===== config.mk =====
export PLATFORM = ihp-sg13g2
export DESIGN_NAME = vg_wrpc
export DESIGN_NICKNAME = d
export VERILOG_FILES = /design/src/rtl/vg_wrpc.sv
export SDC_FILE = /design/constraint.sdc
export NUM_CORES = 1
export LEC_CHECK = 0
export ABC_AREA = 1
export BUFFER_PORTS_ARGS = -buffer_cell sg13g2_buf_2
export CAP_MARGIN = 20
export CORE_MARGIN = 20
export CORE_UTILIZATION = 33
export CTS_CLUSTER_SIZE = 5
export DETAILED_ROUTE_END_ITERATION = 8
export GPL_ROUTABILITY_DRIVEN = 0
export GPL_TIMING_DRIVEN = 1
export HOLD_SLACK_MARGIN = 0.15
export PLACE_DENSITY = 0.54
export SYNTH_ARGS = -nofsm -noshare
export SYNTH_HDL_FRONTEND = slang
export SYNTH_SLANG_ARGS = --single-unit
export TNS_END_PERCENT = 1

===== constraint.sdc =====
create_clock -name fclk -period 1.3 [get_ports fclk]
set_input_delay 0.26 -clock fclk [delete_from_list [all_inputs] [get_ports fclk]]
set_output_delay 0.26 -clock fclk [all_outputs]
set_load 0.01 [all_outputs]

===== src/rtl/vg_wrpc.sv =====
// ============================================================================
// Module   : vg_wrpc
// Purpose  : VG93 companion logic. Generates the VG93 clock with normal /
//            turbo / stopped modes and produces a precompensated write pulse
//            whose delay is taken from a small programmable table selected by
//            the VG93 precompensation hints.
// Ports    : fclk            - sole clock, all state on posedge
//            rst_n           - asynchronous active-low reset
//            step, vg_drq    - VG93 step / DRQ (async, turbo control)
//            vg_wd           - VG93 write-data pulse (async)
//            vg_sl, vg_sr,
//            vg_tr43         - VG93 precompensation hints (async)
//            clk_mode        - 00 normal, 01 turbo, 10 auto turbo, 11 stopped
//            cfg_we/addr/data- delay table write port, addr 7 clears ovl
//            vg_clk          - VG93 clock
//            turbo           - current turbo state
//            vg_wrd          - precompensated write pulse
//            ovl             - sticky overlap flag
// Revision : 1.0 - initial release
// ============================================================================
`default_nettype none

module vg_wrpc #(
  parameter int CNT_W     = 4,
  parameter int PULSE_LEN = 7,
  parameter int CLK_DIV   = 7
) (
  input  logic             fclk,
  input  logic             rst_n,
  input  logic             step,
  input  logic             vg_drq,
  input  logic             vg_wd,
  input  logic             vg_sl,
  input  logic             vg_sr,
  input  logic             vg_tr43,
  input  logic [1:0]       clk_mode,
  input  logic             cfg_we,
  input  logic [2:0]       cfg_addr,
  input  logic [CNT_W-1:0] cfg_data,
  output logic             vg_clk,
  output logic             turbo,
  output logic             vg_wrd,
  output logic             ovl
);

  localparam logic [3:0]       c_div_m1  = 4'(CLK_DIV - 1);
  localparam logic [CNT_W-1:0] c_plen_m1 = CNT_W'(PULSE_LEN - 1);

  typedef enum logic [1:0] {
    ST_IDLE  = 2'd0,
    ST_DELAY = 2'd1,
    ST_PULSE = 2'd2
  } state_t;

  function automatic logic [CNT_W-1:0] tbl_rst(input int idx);
    case (idx)
      0:       tbl_rst = CNT_W'(4);
      1:       tbl_rst = CNT_W'(11);
      2:       tbl_rst = CNT_W'(0);
      3:       tbl_rst = CNT_W'(14);
      default: tbl_rst = CNT_W'(7);
    endcase
  endfunction

  // ---------------------------------------------------------------- sync ----
  logic [2:0] r_step_s, r_drq_s, r_wd_s;
  logic [1:0] r_sl_s, r_sr_s, r_tr_s;

  always_ff @(posedge fclk or negedge rst_n) begin
    if (!rst_n) begin
      r_step_s <= '0;
      r_drq_s  <= '0;
      r_wd_s   <= '0;
      r_sl_s   <= '0;
      r_sr_s   <= '0;
      r_tr_s   <= '0;
    end else begin
      r_step_s <= {r_step_s[1:0], step};
      r_drq_s  <= {r_drq_s[1:0], vg_drq};
      r_wd_s   <= {r_wd_s[1:0], vg_wd};
      r_sl_s   <= {r_sl_s[0], vg_sl};
      r_sr_s   <= {r_sr_s[0], vg_sr};
      r_tr_s   <= {r_tr_s[0], vg_tr43};
    end
  end

  logic w_step_stb, w_drq_stb, w_wd_stb;
  assign w_step_stb = r_step_s[1] & ~r_step_s[2];
  assign w_drq_stb  = r_drq_s[1]  & ~r_drq_s[2];
  assign w_wd_stb   = r_wd_s[1]   & ~r_wd_s[2];

  // ------------------------------------------------------- clock section ----
  logic [3:0] r_presc;
  logic       r_half;  // normal mode: first of the two strobes already seen
  logic       w_stb;

  assign w_stb = (r_presc == c_div_m1);

  always_ff @(posedge fclk or negedge rst_n) begin
    if (!rst_n) begin
      r_presc <= '0;
      r_half  <= 1'b0;
      vg_clk  <= 1'b0;
      turbo   <= 1'b0;
    end else begin
      r_presc <= w_stb ? 4'd0 : r_presc + 4'd1;

      case (clk_mode)
        2'b01:   turbo <= 1'b1;
        2'b10: begin
          // DRQ has priority over a coincident step edge.
          if (w_drq_stb)       turbo <= 1'b0;
          else if (w_step_stb) turbo <= 1'b1;
        end
        default: turbo <= 1'b0;
      endcase

      // vg_clk only ever changes on a strobe, so every phase lasts at least
      // CLK_DIV cycles no matter when the mode changes.
      if (w_stb) begin
        if (clk_mode == 2'b11) begin
          vg_clk <= 1'b0;
          r_half <= 1'b0;
        end else if (turbo || r_half) begin
          vg_clk <= ~vg_clk;
          r_half <= 1'b0;
        end else begin
          r_half <= 1'b1;
        end
      end
    end
  end

  // ------------------------------------------------------- delay table ------
  logic [CNT_W-1:0] r_tbl [0:4];

  always_ff @(posedge fclk or negedge rst_n) begin
    if (!rst_n) begin
      for (int i = 0; i < 5; i++) r_tbl[i] <= tbl_rst(i);
    end else begin
      for (int i = 0; i < 5; i++)
        if (cfg_we && (cfg_addr == 3'(i))) r_tbl[i] <= cfg_data;
    end
  end

  // Zone lookup; hint order is {sl, tr43, sr}.
  logic [CNT_W-1:0] w_dly;
  always_comb begin
    w_dly = r_tbl[4];
    case ({r_sl_s[1], r_tr_s[1], r_sr_s[1]})
      3'b100:  w_dly = r_tbl[0];
      3'b001:  w_dly = r_tbl[1];
      3'b110:  w_dly = r_tbl[2];
      3'b011:  w_dly = r_tbl[3];
      default: w_dly = r_tbl[4];
    endcase
  end

  // ------------------------------------------------------- write pulse ------
  state_t           r_state;
  logic [CNT_W-1:0] r_dcnt, r_pcnt;

  always_ff @(posedge fclk or negedge rst_n) begin
    if (!rst_n) begin
      r_state <= ST_IDLE;
      r_dcnt  <= '0;
      r_pcnt  <= '0;
      vg_wrd  <= 1'b0;
    end else if (w_wd_stb) begin
      // A new write strobe always restarts, aborting any pulse in progress.
      r_state <= ST_DELAY;
      r_dcnt  <= w_dly;
      vg_wrd  <= 1'b0;
    end else begin
      case (r_state)
        ST_DELAY: begin
          if (r_dcnt != '0) begin
            r_dcnt <= r_dcnt - 1'b1;
          end else begin
            r_state <= ST_PULSE;
            r_pcnt  <= c_plen_m1;
            vg_wrd  <= 1'b1;
          end
        end
        ST_PULSE: begin
          if (r_pcnt != '0) begin
            r_pcnt <= r_pcnt - 1'b1;
          end else begin
            r_state <= ST_IDLE;
            vg_wrd  <= 1'b0;
          end
        end
        default: begin
          r_state <= ST_IDLE;
          vg_wrd  <= 1'b0;
        end
      endcase
    end
  end

  // Overlap flag: setting wins over a same-cycle clear.
  always_ff @(posedge fclk or negedge rst_n) begin
    if (!rst_n)
      ovl <= 1'b0;
    else if (w_wd_stb && (r_state != ST_IDLE))
      ovl <= 1'b1;
    else if (cfg_we && (cfg_addr == 3'd7))
      ovl <= 1'b0;
  end

endmodule

`default_nettype wire


==> results of run 1 <==
-- sequential cells by signal, indices dropped and copies added, names as in the netlist, 2 cells and up --
signal / count
r_drq_s: 3
r_tr_s: 2
r_sr_s: 2
r_sl_s: 2
r_pcnt: 4
r_presc: 4
r_step_s: 3
r_wd_s: 3
r_tbl: 20
r_dcnt: 4
-- cell families after synthesis --
family	synth area share, %
xor+xnor	0.687
compound gates	8.20
simple gates	24.1
flops	61.4
buf+inv	5.62
-- synth_stat cells --
library cell | instances | area (µm²)
a21oi_1 | 10 | 90.7
o21ai_1 | 25 | 227
inv_4 | 1 | 10.9
inv_1 | 23 | 125
nor2b_1 | 12 | 109
a21oi_2 | 2 | 29.0
nand4_1 | 2 | 21.8
nand3_1 | 18 | 163
xnor2_1 | 1 | 14.5
nand2_2 | 3 | 32.7
nor2_1 | 15 | 109
nor3_1 | 4 | 36.3
nor2_2 | 4 | 43.5
xor2_1 | 1 | 14.5
nand2_1 | 59 | 428
dfrbpq_1 | 53 | 2600
buf_4 | 6 | 87.1
nand2b_1 | 4 | 36.3
buf_1 | 1 | 7.26
nand3b_1 | 3 | 38.1
inv_2 | 1 | 7.26
-- worst reg2reg max path, delay by kind of cell (launching register included) --
kind	cells	stage delay (ns)
AOI/OAI and AO/OA	1	0.05
buffers and inverters	1	0.15
DFF	1	0.19
and+or+nand+nor	4	0.48
-- power groups by stage --
stage	Combinational [µW]	Sequential, µW	Clock, µW
2_1_floorplan	393	2670	0
3_3_place_gp	540	2690	0
3_5_place_dp	547	2690	0
4_1_cts	560	2660	640
5_1_grt	626	2680	703
6_report	550	2660	613
-- worst min path at each step --
stage                      startpoint    endpoint  depth (start not counted)
after global placement      r_wd_s[0]   r_wd_s[1]                          0
final                     clk_mode[0]       turbo                          3
after detailed placement   r_drq_s[0]  r_drq_s[1]                          0
after global routing      clk_mode[0]       turbo                          3
after CTS                 clk_mode[0]       turbo                          3
after floorplan            r_drq_s[0]  r_drq_s[1]                          0
-- per-layer routing --
| layer | up-vias | GRT usage, % | part of all wire (%) |
|---|---|---|---|
| Metal3 | 6 | 7.72 | 53 |
| Metal5 | - | 0 | 0 |
| Metal4 | 0 | 0 | 0.32 |
| Metal2 | 723 | 8.71 | 46 |
| Metal1 | 932 | - | - |
-- layout make-up --
| class | count | area (µm²) |
|---|---|---|
| clock buffer | 9 | 131 |
| clock inverter | 3 | 16.3 |
| fill | 788 | 7670 |
| inverter | 25 | 143 |
| multi-input combinational | 163 | 1390 |
| sequential | 53 | 2600 |
| timing repair buffer | 44 | 415 |
-- through the flow --
step                      setup WS (ns)  area (µm²)  util [%]  hold slack (ns)  instances
final                             0.317        4700      38.0            0.191        297
after global routing              0.219        4700      38.0            0.165        297
after CTS                         0.298        4700      38.0            0.175        297
after detailed placement          0.231        4450      36.0            0.184        279
after global placement            0.271        4450      36.0            0.186        279
after floorplan                   0.526        4230         -            0.184        248
-- timing repair --
action,in CTS,in global routing
hold endpoints to repair,6,0
hold buffers,6,0
setup buffers,0,0
gates resized for setup,0,0
==> impl_results.md, run 1 <==
* Final worst path period share at 75.6%
* Vias in the first global route at 1832
* WS Path Type: reg2reg
* Rows at 29
* Worst path slowest cell: nor2b_1
* Worst hold path type: in2reg
* Status: completed
* Number of buffers created by CTS at 9
* Internal power at 3050 µW
* R2r setup slk at 0.32 ns
* Crit path capture type: flop
* Drt pass-1 iters at 4
* CTS tree: built
* FF-to-FF End: r_pcnt[2]
* Slew @ Worst Pin at 0.311 ns
* Mapped Cells at 248
* Clk Latency, worst-skew pair at 0.24 ns
* Vias at 1661
* Ant. Diodes at 0
* Reg power frac at 69.6%
* Synthesis Warnings at 1
* Comb power frac at 14.4%
* Max-fanout violation count at 0
* GR Overflow Total at 0
* Most common cell after layout, fill and taps aside: nand2_1
* Most frequent CP cell: nand2_1
* Slew HR at 87.6%
* Maximum root-to-sink buffer count at 2
* Crit. path cell count at 6
* Num tapcells at 0
* Final nets at 314
* Root buffer cell: buf_4
* Port buffer count at 21
* RSZ-0062 raised after global routing: false
* Final Max Slew Viols at 0
* Antenna-violating nets left at 0
* CP bufs+invs at 1
* Tot Pwr at 3820 µW
* Die Wd at 153 µm
* Reg-to-Reg Start: r_wd_s[1]
* IR drop worst, VDD at 0.0117 V
* Area Growth Syn to Fin at 11.1%
* CP Data Required Time at 1.42 ns
* Fraction of final layout cells sized beyond drive strength 1 at 14.5%
* Final Setup Violations at 0
* Clock transition at path regs at 0.05 ns
* Top Family by Delay on Critical Path: simple AND/OR/NAND/NOR gates
* Clock Sinks at 53
* Vias per inst at 5.59
* Die span in y at 153 µm
* Distinct cells, synth at 21
* # Max-Cap Violations at 0
* Leakage Power at 0.498 µW
* Crit path time final at 0.983 ns
* Switching power total at 778 µW
* Clk network pwr share at 16.0%
* Post-Route WL at 6.48 mm
* CP Max Fanout at 7
* Wire length on Metal2 at 3.01 mm
* Routed WL per cell at 21.8 µm
* DPL Wire Length at 4.95 mm
* Largest net degree at the start of global routing at 9
* WL Metal4 at 21 µm
* Sw Share at 20.3%
* Clock skew at 0.00558 ns
* Mean Syn Cell Area at 17.0 µm²
* CP max stage delay at 0.29 ns
* DRT iter0 DRCs at 49
* Die area at 23500 µm²
* Worst setup path end: r_pcnt[2]
* Worst path cell trace: nor2b_1 -> buf_1 -> a21oi_2 -> nand2_1 -> nand2_1 -> nand2_1
* Synthesis-stage register bit count at 53
* Post-Syn Area at 4230 µm²
* Setup tns final at 0 ns
* Most frequent cells in the layout: 59 x nand2_1, 53 x dfrbpq_1, 26 x inv_1, 25 x o21ai_1, 23 x buf_2
* P per Cell Area at 814 nW/µm²
* R2R cell count at 6
* H-tree levels at 3
* DRC Markers at 0
* IO Count at 22
* Seq/Total Area, Yosys at 61.4%
* Initial core utilization at 34.2%
* First-pass GRT wire length at 10.6 mm
* Max Clk Rate at 1.02 GHz
* Core area at 12400 µm²
* Metal3 WL at 3.45 mm
* Crit path DAT at 1.11 ns
* Antenna violations before repair at 0
* CP startpoint kind: flop
* GRT Total Usage at 4.09%
* Syn nets at 266
* Critical Path Start: r_wd_s[1]
* Final number of hold-violating endpoints at 0
No activity file was read; power rests on OpenSTA's default activity.
==> run 2, diff against run 1 <==
- PLACE_DENSITY: 0.54 -> 0.55
- clock period: 1.3 -> 0.8 ns (I/O delays scaled with it)
==> run 2 against run 1 <==
The run now ends with negative setup slack unresolved. Routed wire length is 0.79% lower. Sequential share of layout area is 4.4 points lower. Flip-flop and latch count stayed put.
==> impl_results.md, run 2 (synthesized netlist as in run 1, its figures left out) <==
* Antenna violations before repair at 0 (unchanged)
* Slew @ Worst Pin at 0.150 ns (-0.161 ns)
* Clock transition at path regs at 0.05 ns (about the same)
* Final Setup Violations at 1 (+1)
* Metal2 Use GR at 9.75% (+1.0 points)
* DPL Wire Length at 4.96 mm (+0.21%)
* Core area at 12400 µm² (unchanged)
* Die area at 23500 µm² (unchanged)
* WS Path Type: reg2reg
* Drt pass-1 iters at 4 (unchanged)
* Worst hold path type: in2reg
* IR drop worst, VDD at 0.0125 V (+6.1%)
* Clk Latency, worst-skew pair at 0.23 ns (about the same)
* Die Wd at 153 µm (unchanged)
* IO Count at 22 (unchanged)
* Max reg flops at 20 (unchanged)
* Die span in y at 153 µm (unchanged)
* CTS tree: built
* Crit path DAT at 0.91 ns (-0.20 ns)
* Fin cells at 321 (+8.1%)
* Ant. Diodes at 0 (unchanged)
* Final number of hold-violating endpoints at 0 (unchanged)
* DRT iter0 DRCs at 77 (+57%)
* DRC Markers at 0 (unchanged)
* Crit path capture type: flop
* Clock skew at 0.00542 ns (-0.000162 ns)
* P per Cell Area at 1240 nW/µm² (+53%)
* Inst Count DP at 294 (+5.4%)
* Slew HR at 94.0% (+6.4 points)
* Num tapcells at 0 (unchanged)
* Status: finished with violations
* Max Clk Rate at 1.25 GHz (+23%)
* Final nets at 338 (+7.6%)
* Worst path cell trace: inv_2 -> nor2_2 -> buf_1 -> nand3b_1 -> nand3_1 -> nor2_2 -> a21oi_2
* Root buffer cell: buf_4
* First-pass GRT wire length at 10.6 mm (+0.47%)
* CP max stage delay at 0.21 ns (-0.08 ns)
* Area Growth Syn to Fin at 21.2%
* GRT Total Usage at 3.98% (-0.11 points)
* Max-fanout violation count at 0 (unchanged)
* Final Instance Area at 5120 µm² (+9.1%)
* Antenna-violating nets left at 0 (unchanged)
* Clock Sinks at 53 (unchanged)
* Crit path time final at 0.801 ns (-0.182 ns)
* Post-placement cell area at 4690 µm² (+5.5%)
* Final Max Slew Viols at 0 (unchanged)
* # Max-Cap Violations at 0 (unchanged)
* Port buffer count at 21 (unchanged)
* Vias at 1744 (+5.0%)
* Number of buffers created by CTS at 9 (unchanged)
* Utilization after layout at 41.4% (+3.4 points)
* RSZ-0062 raised after global routing: true
* Worst path slowest cell: dfrbpq_2
* Post-Route WL at 6.43 mm (-0.79%)
* Rows at 29 (unchanged)
* Most frequent cells in the layout: 56 x nand2_1, 48 x dfrbpq_1, 27 x buf_2, 25 x inv_1, 25 x o21ai_1
* Metal3 Usage GRT at 6.55% (-1.2 points)
* Final worst-path setup slack at -0.00117 ns (-0.318 ns)
* CP Data Required Time at 0.91 ns (-0.51 ns)
* Routed WL per cell at 20.0 µm (-8.2%)
* Final worst path period share at 100% (+25 points)
* Filler instances at 775 (-1.6%)
* Initial core utilization at 34.2% (unchanged)
* Failing checks: negative setup slack
* Hold_ws at 0.184 ns (-0.00723 ns)
* H-tree levels at 3 (unchanged)
* CP Max Fanout at 7 (unchanged)
* GR Layer Usage Metal4 at 0% (unchanged)
* Largest net degree at the start of global routing at 9 (unchanged)
* GR Overflow Total at 0 (unchanged)
* Register with the most flip-flops: r_tbl
* GR peak layer: Metal2
* Most common cell after layout, fill and taps aside: nand2_1
* Leakage Power at 0.478 µW (-4.0%)
* Fraction of final layout cells sized beyond drive strength 1 at 23.7% (+9.2 points)
* Most frequent CP cell: nor2_2
* Vias per inst at 5.43 (-2.9%)
* Maximum root-to-sink buffer count at 2 (unchanged)
* Vias in the first global route at 1839 (+0.38%)
* CP startpoint kind: flop
run 2: per-layer routing:
metal | up-vias | wire, µm
Metal4 | 0 | 30
Metal1 | 988 | -
Metal2 | 748 | 3470
Metal3 | 8 | 2920
Metal5 | - | 0
run 2: final timing paths:
kind / slack (ns) / cells past startpoint / end / startpoint
max reg2reg: -0.001 / 7 / r_dcnt[2] / r_sl_s[1]
min reg2reg: 0.20 / 0 / r_step_s[1] / r_step_s[0]
max: -0.001 / 7 / r_dcnt[2] / r_sl_s[1]
max in group asynchronous: 0.04 / 4 / r_tbl[5] / rst_n
min: 0.18 / 4 / turbo / clk_mode[1]
min in group asynchronous: 0.51 / 2 / r_tbl[16] / rst_n
run 2: through the flow:
step / power [µW] / worst slack [ns] / TNS, ns
finish: 6380 / -0.00117 / -0.00117
global route: 6690 / -0.0934 / -0.484
CTS: 6410 / -0.0223 / -0.0446
detailed placement: 5370 / -0.0884 / -0.555
global placement: 5360 / -0.0922 / -0.302
floorplan: 4970 / 0.0507 / 0
run 2: layout make-up:
class / count / area (µm²) / share of cell area (%)
clock inverter: 3 / 16.3 / 0.319
inverter: 25 / 145 / 2.83
clock buffer: 9 / 131 / 2.55
timing repair buffer: 68 / 784 / 15.3
sequential: 53 / 2610 / 50.9
multi-input combinational: 163 / 1440 / 28.1
run 2: what timing repair did:
action                                  CTS  global route
endpoints found under the hold margin    19             0
gates cloned                              0             0
hold buffers                             12             0
endpoints found under the setup margin    7             9
setup buffers                             2             1
resized for setup                        11             7
pin swaps                                 4             3
run 2: critical path: cells and delay by family, from the launching register on:
kind,cells,cell delay [ns]
and+or+nand+nor,4,0.29
AOI/OAI and AO/OA,1,0.05
DFF,1,0.21
buffers and inverters,2,0.14
run 2: report_power, final:
part,internal [µW],switching (µW)
clock network,426,552
registers,4140,167
logic,504,585
total,5070,1300
==> run 3, diff against run 2 <==
- ABC_AREA: 1 -> 0
- PLACE_DENSITY: 0.55 -> 0.56
==> run 3 against run 2 <==
The run still ends with negative setup slack unresolved. Clock power increased by 2%. Critical path depth is 2 lower. Routed wire length up 0.20%. Highest routed layer unchanged.
==> impl_results.md, run 3 <==
* Status: finished with violations
* Failing checks: negative setup slack
* IO Count at 22 (unchanged)
* Drt pass-1 iters at 4 (unchanged)
* Clock skew at 0.0102 ns (+0.00478 ns)
* Final Max Slew Viols at 0 (unchanged)
* Largest family of logic cells by synthesized area: simple AND/OR/NAND/NOR gates
* DPL Wire Length at 4.89 mm (-1.4%)
* Most frequent cells in the layout: 51 x dfrbpq_1, 25 x buf_2, 21 x buf_1, 19 x inv_1, 19 x o21ai_1
* IR drop worst, VDD at 0.00789 V (-37%)
* Fraction of synthesized area in multiplexers at 5.79% (+5.8 points)
* RSZ-0062 raised after global routing: true
* Top Family by Delay on Critical Path: compound AO/OA/AOI/OAI gates
* Tot Pwr at 6410 µW (+0.49%)
* Slew HR at 92.7% (-1.3 points)
* Most common cell after layout, fill and taps aside: dfrbpq_1
* R2R cell count at 5 (-2)
* Clock Sinks at 53 (unchanged)
* Critical Path Start: r_sr_s[1]
* Synthesis-stage register bit count at 53 (unchanged)
* Vias per inst at 5.97 (+9.8%)
* Final worst path period share at 105% (+4.4 points)
* Compound-Gate Fraction of Synth Area at 12.5% (+4.3 points)
* Port buffer count at 21 (unchanged)
* Post-placement cell area at 4630 µm² (-1.3%)
* CP max stage delay at 0.19 ns (-0.02 ns)
* Crit path time final at 0.836 ns (+0.0353 ns)
* Syn nets at 217 (-18%)
* WS Path Type: reg2reg
* Count leader, synth: dfrbpq_1
* Worst path cell trace: nor2b_2 -> buf_2 -> a221oi_1 -> a21o_1 -> a22oi_1
* Crit. path cell count at 5 (-2)
* CP Max Fanout at 5 (-2)
* Max-fanout violation count at 0 (unchanged)
* CTS tree: built
* Maximum root-to-sink buffer count at 2 (unchanged)
* Worst hold path type: in2async
* Utilization after layout at 42.9% (+1.4 points)
* Crit path DAT at 0.95 ns (+0.04 ns)
* Final Instance Area at 5030 µm² (-1.8%)
* Fraction of final layout cells sized beyond drive strength 1 at 20.5% (-3.2 points)
* Mapped Cells at 199 (-20%)
* Leakage Power at 0.448 µW (-6.2%)
* Setup tns final at -0.158 ns (-0.156 ns)
* Main synth FF type: dfrbpq_1
* First-pass GRT wire length at 10.4 mm (-2.5%)
* GR Overflow Total at 0 (unchanged)
* Root buffer cell: buf_4
* Final worst-path setup slack at -0.0365 ns (-0.0353 ns)
* Ant. Diodes at 0 (unchanged)
* Final number of hold-violating endpoints at 0 (unchanged)
* Final Setup Violations at 6 (+5)
* Num tapcells at 0 (unchanged)
* Commonest cells in the netlist: 53 x dfrbpq_1, 19 x o21ai_1, 16 x inv_1
* Die area at 22800 µm² (-2.7%)
* Largest net degree at the start of global routing at 9 (unchanged)
* Vias in the first global route at 1733 (-5.8%)
* Max Clk Rate at 1.20 GHz (-4.2%)
* Die Wd at 151 µm (-1.4%)
* DRT iter0 DRCs at 74 (-3.9%)
* Slew @ Worst Pin at 0.182 ns (+0.0320 ns)
* Die span in y at 151 µm (-1.4%)
* H-tree levels at 3 (unchanged)
* Antenna violations before repair at 0 (unchanged)
* Crit path capture type: flop
* Final nets at 295 (-13%)
* Post-Syn Area at 4070 µm² (-3.7%)
* Antenna-violating nets left at 0 (unchanged)
* CP bufs+invs at 1 (-1)
* Mean Syn Cell Area at 20.5 µm² (+20%)
* Clock transition at path regs at 0.06 ns (about the same)
* GRT Total Usage at 4.12% (+0.14 points)
* # Max-Cap Violations at 0 (unchanged)
* Clk Latency, worst-skew pair at 0.24 ns (about the same)
* Top cells by area, synth: dfrbpq_1 64%, mux2_1 5.8%, o21ai_1 4.2%, a21oi_1 2.9%, nand2_1 2.7%
* XOR/XNOR Fraction of Synth Area at 0.713% (+0.026 points)
* P per Cell Area at 1270 nW/µm² (+2.3%)
* Post-Route WL at 6.44 mm (+0.20%)
* Register with the most flip-flops: r_tbl
* Worst path slowest cell: dfrbpq_2
* Core area at 11700 µm² (-5.1%)
* Worst setup path end: r_dcnt[1]
* Distinct cells, synth at 28 (+33%)
* Simple-Gate Fraction of Synth Area at 14.1% (-10 points)
* Area leader, netlist: dfrbpq_1
* Yosys top cell area share at 63.8% (+2.4 points)
* Routed WL per cell at 23.2 µm (+16%)
* Reg-to-Reg Start: r_sr_s[1]
* FF-to-FF End: r_dcnt[1]
* DRC Markers at 0 (unchanged)
* R2r setup slk at -0.04 ns (-0.04 ns)
* Rows at 28 (-3.4%)
* Synthesis Warnings at 1 (unchanged)
* Seq/Total Area, Yosys at 63.8% (+2.4 points)
* Area Growth Syn to Fin at 23.6%
* Vias at 1659 (-4.9%)
* CP Data Required Time at 0.91 ns (about the same)
* Number of buffers created by CTS at 9 (unchanged)
* Initial core utilization at 34.7% (+0.50 points)
* Max reg flops at 20 (unchanged)
* CP startpoint kind: flop
-- run 3: changes by cell type after synthesis, sizes merged, moves of 6 or more --
cell   delta
nand2    -47
nand3    -12
o21ai     -6
inv       -9
mux2     +13
a22oi     +9
nor2     -11
-- run 3: cell type report --
type                       instances  area [µm²]
multi-input combinational        126        1360
sequential                        53        2600
clock inverter                     3        16.3
fill                             709        6700
timing repair buffer              71         836
clock buffer                       9         131
inverter                          16        87.1
-- run 3: logic make-up after synthesis --
family / after synthesis
buffers and inverters: 20
XOR/XNOR: 2
AO/OA/AOI/OAI: 50
flip-flops: 53
multiplexers: 13
AND/OR/NAND/NOR: 61
-- run 3: what timing repair did --
item                                    4_1_cts  5_1_grt
endpoints found under the setup margin        7       11
hold endpoints to repair                     17        0
pin swaps                                     6        1
setup buffers                                 1        2
resized for setup                             1        5
hold buffers                                 12        0
-- run 3: worst register-to-register path, stage by stage, from the launching register on --
cell	delay, ns
dfrbpq_2	0.19
nor2b_2	0.16
buf_2	0.11
a221oi_1	0.07
a21o_1	0.12
a22oi_1	0.07
-- run 3: worst min path at each step --
stage	startpoint	slack, ns	end	cells past startpoint
after global routing	rst_n	0.18	r_state[0]	1
after global placement	r_tr_s[0]	0.18	r_tr_s[1]	0
after detailed placement	r_wd_s[0]	0.18	r_wd_s[1]	0
after floorplan	r_drq_s[0]	0.18	r_drq_s[1]	0
final	rst_n	0.19	r_state[0]	1
after CTS	rst_n	0.19	r_state[0]	1
-- run 3: metrics by stage --
step / worst slack (ns) / hold slack (ns) / cells
3_3_place_gp: -0.0316 / 0.184 / 251
2_1_floorplan: 0.00627 / 0.184 / 199
4_1_cts: -0.0400 / 0.186 / 276
6_report: -0.0365 / 0.186 / 278
3_5_place_dp: -0.0395 / 0.184 / 251
5_1_grt: -0.102 / 0.181 / 278
-- run 3: per-layer routing --
layer / track usage [%] / part of all wire, % / vias to the layer above / wire length (µm)
Metal5: 0 / 0 / - / 0
Metal4: 0.102 / 1.2 / 0 / 78
Metal3: 6.41 / 42 / 10 / 2690
Metal2: 10.5 / 57 / 745 / 3670
Metal1: - / - / 904 / -
-- run 3: power by group --
part           switching, µW  internal, µW  total, µW
combinational            517           560       1080
sequential               186          4150       4340
clock                    568           427        995
total                   1270          5140       6410
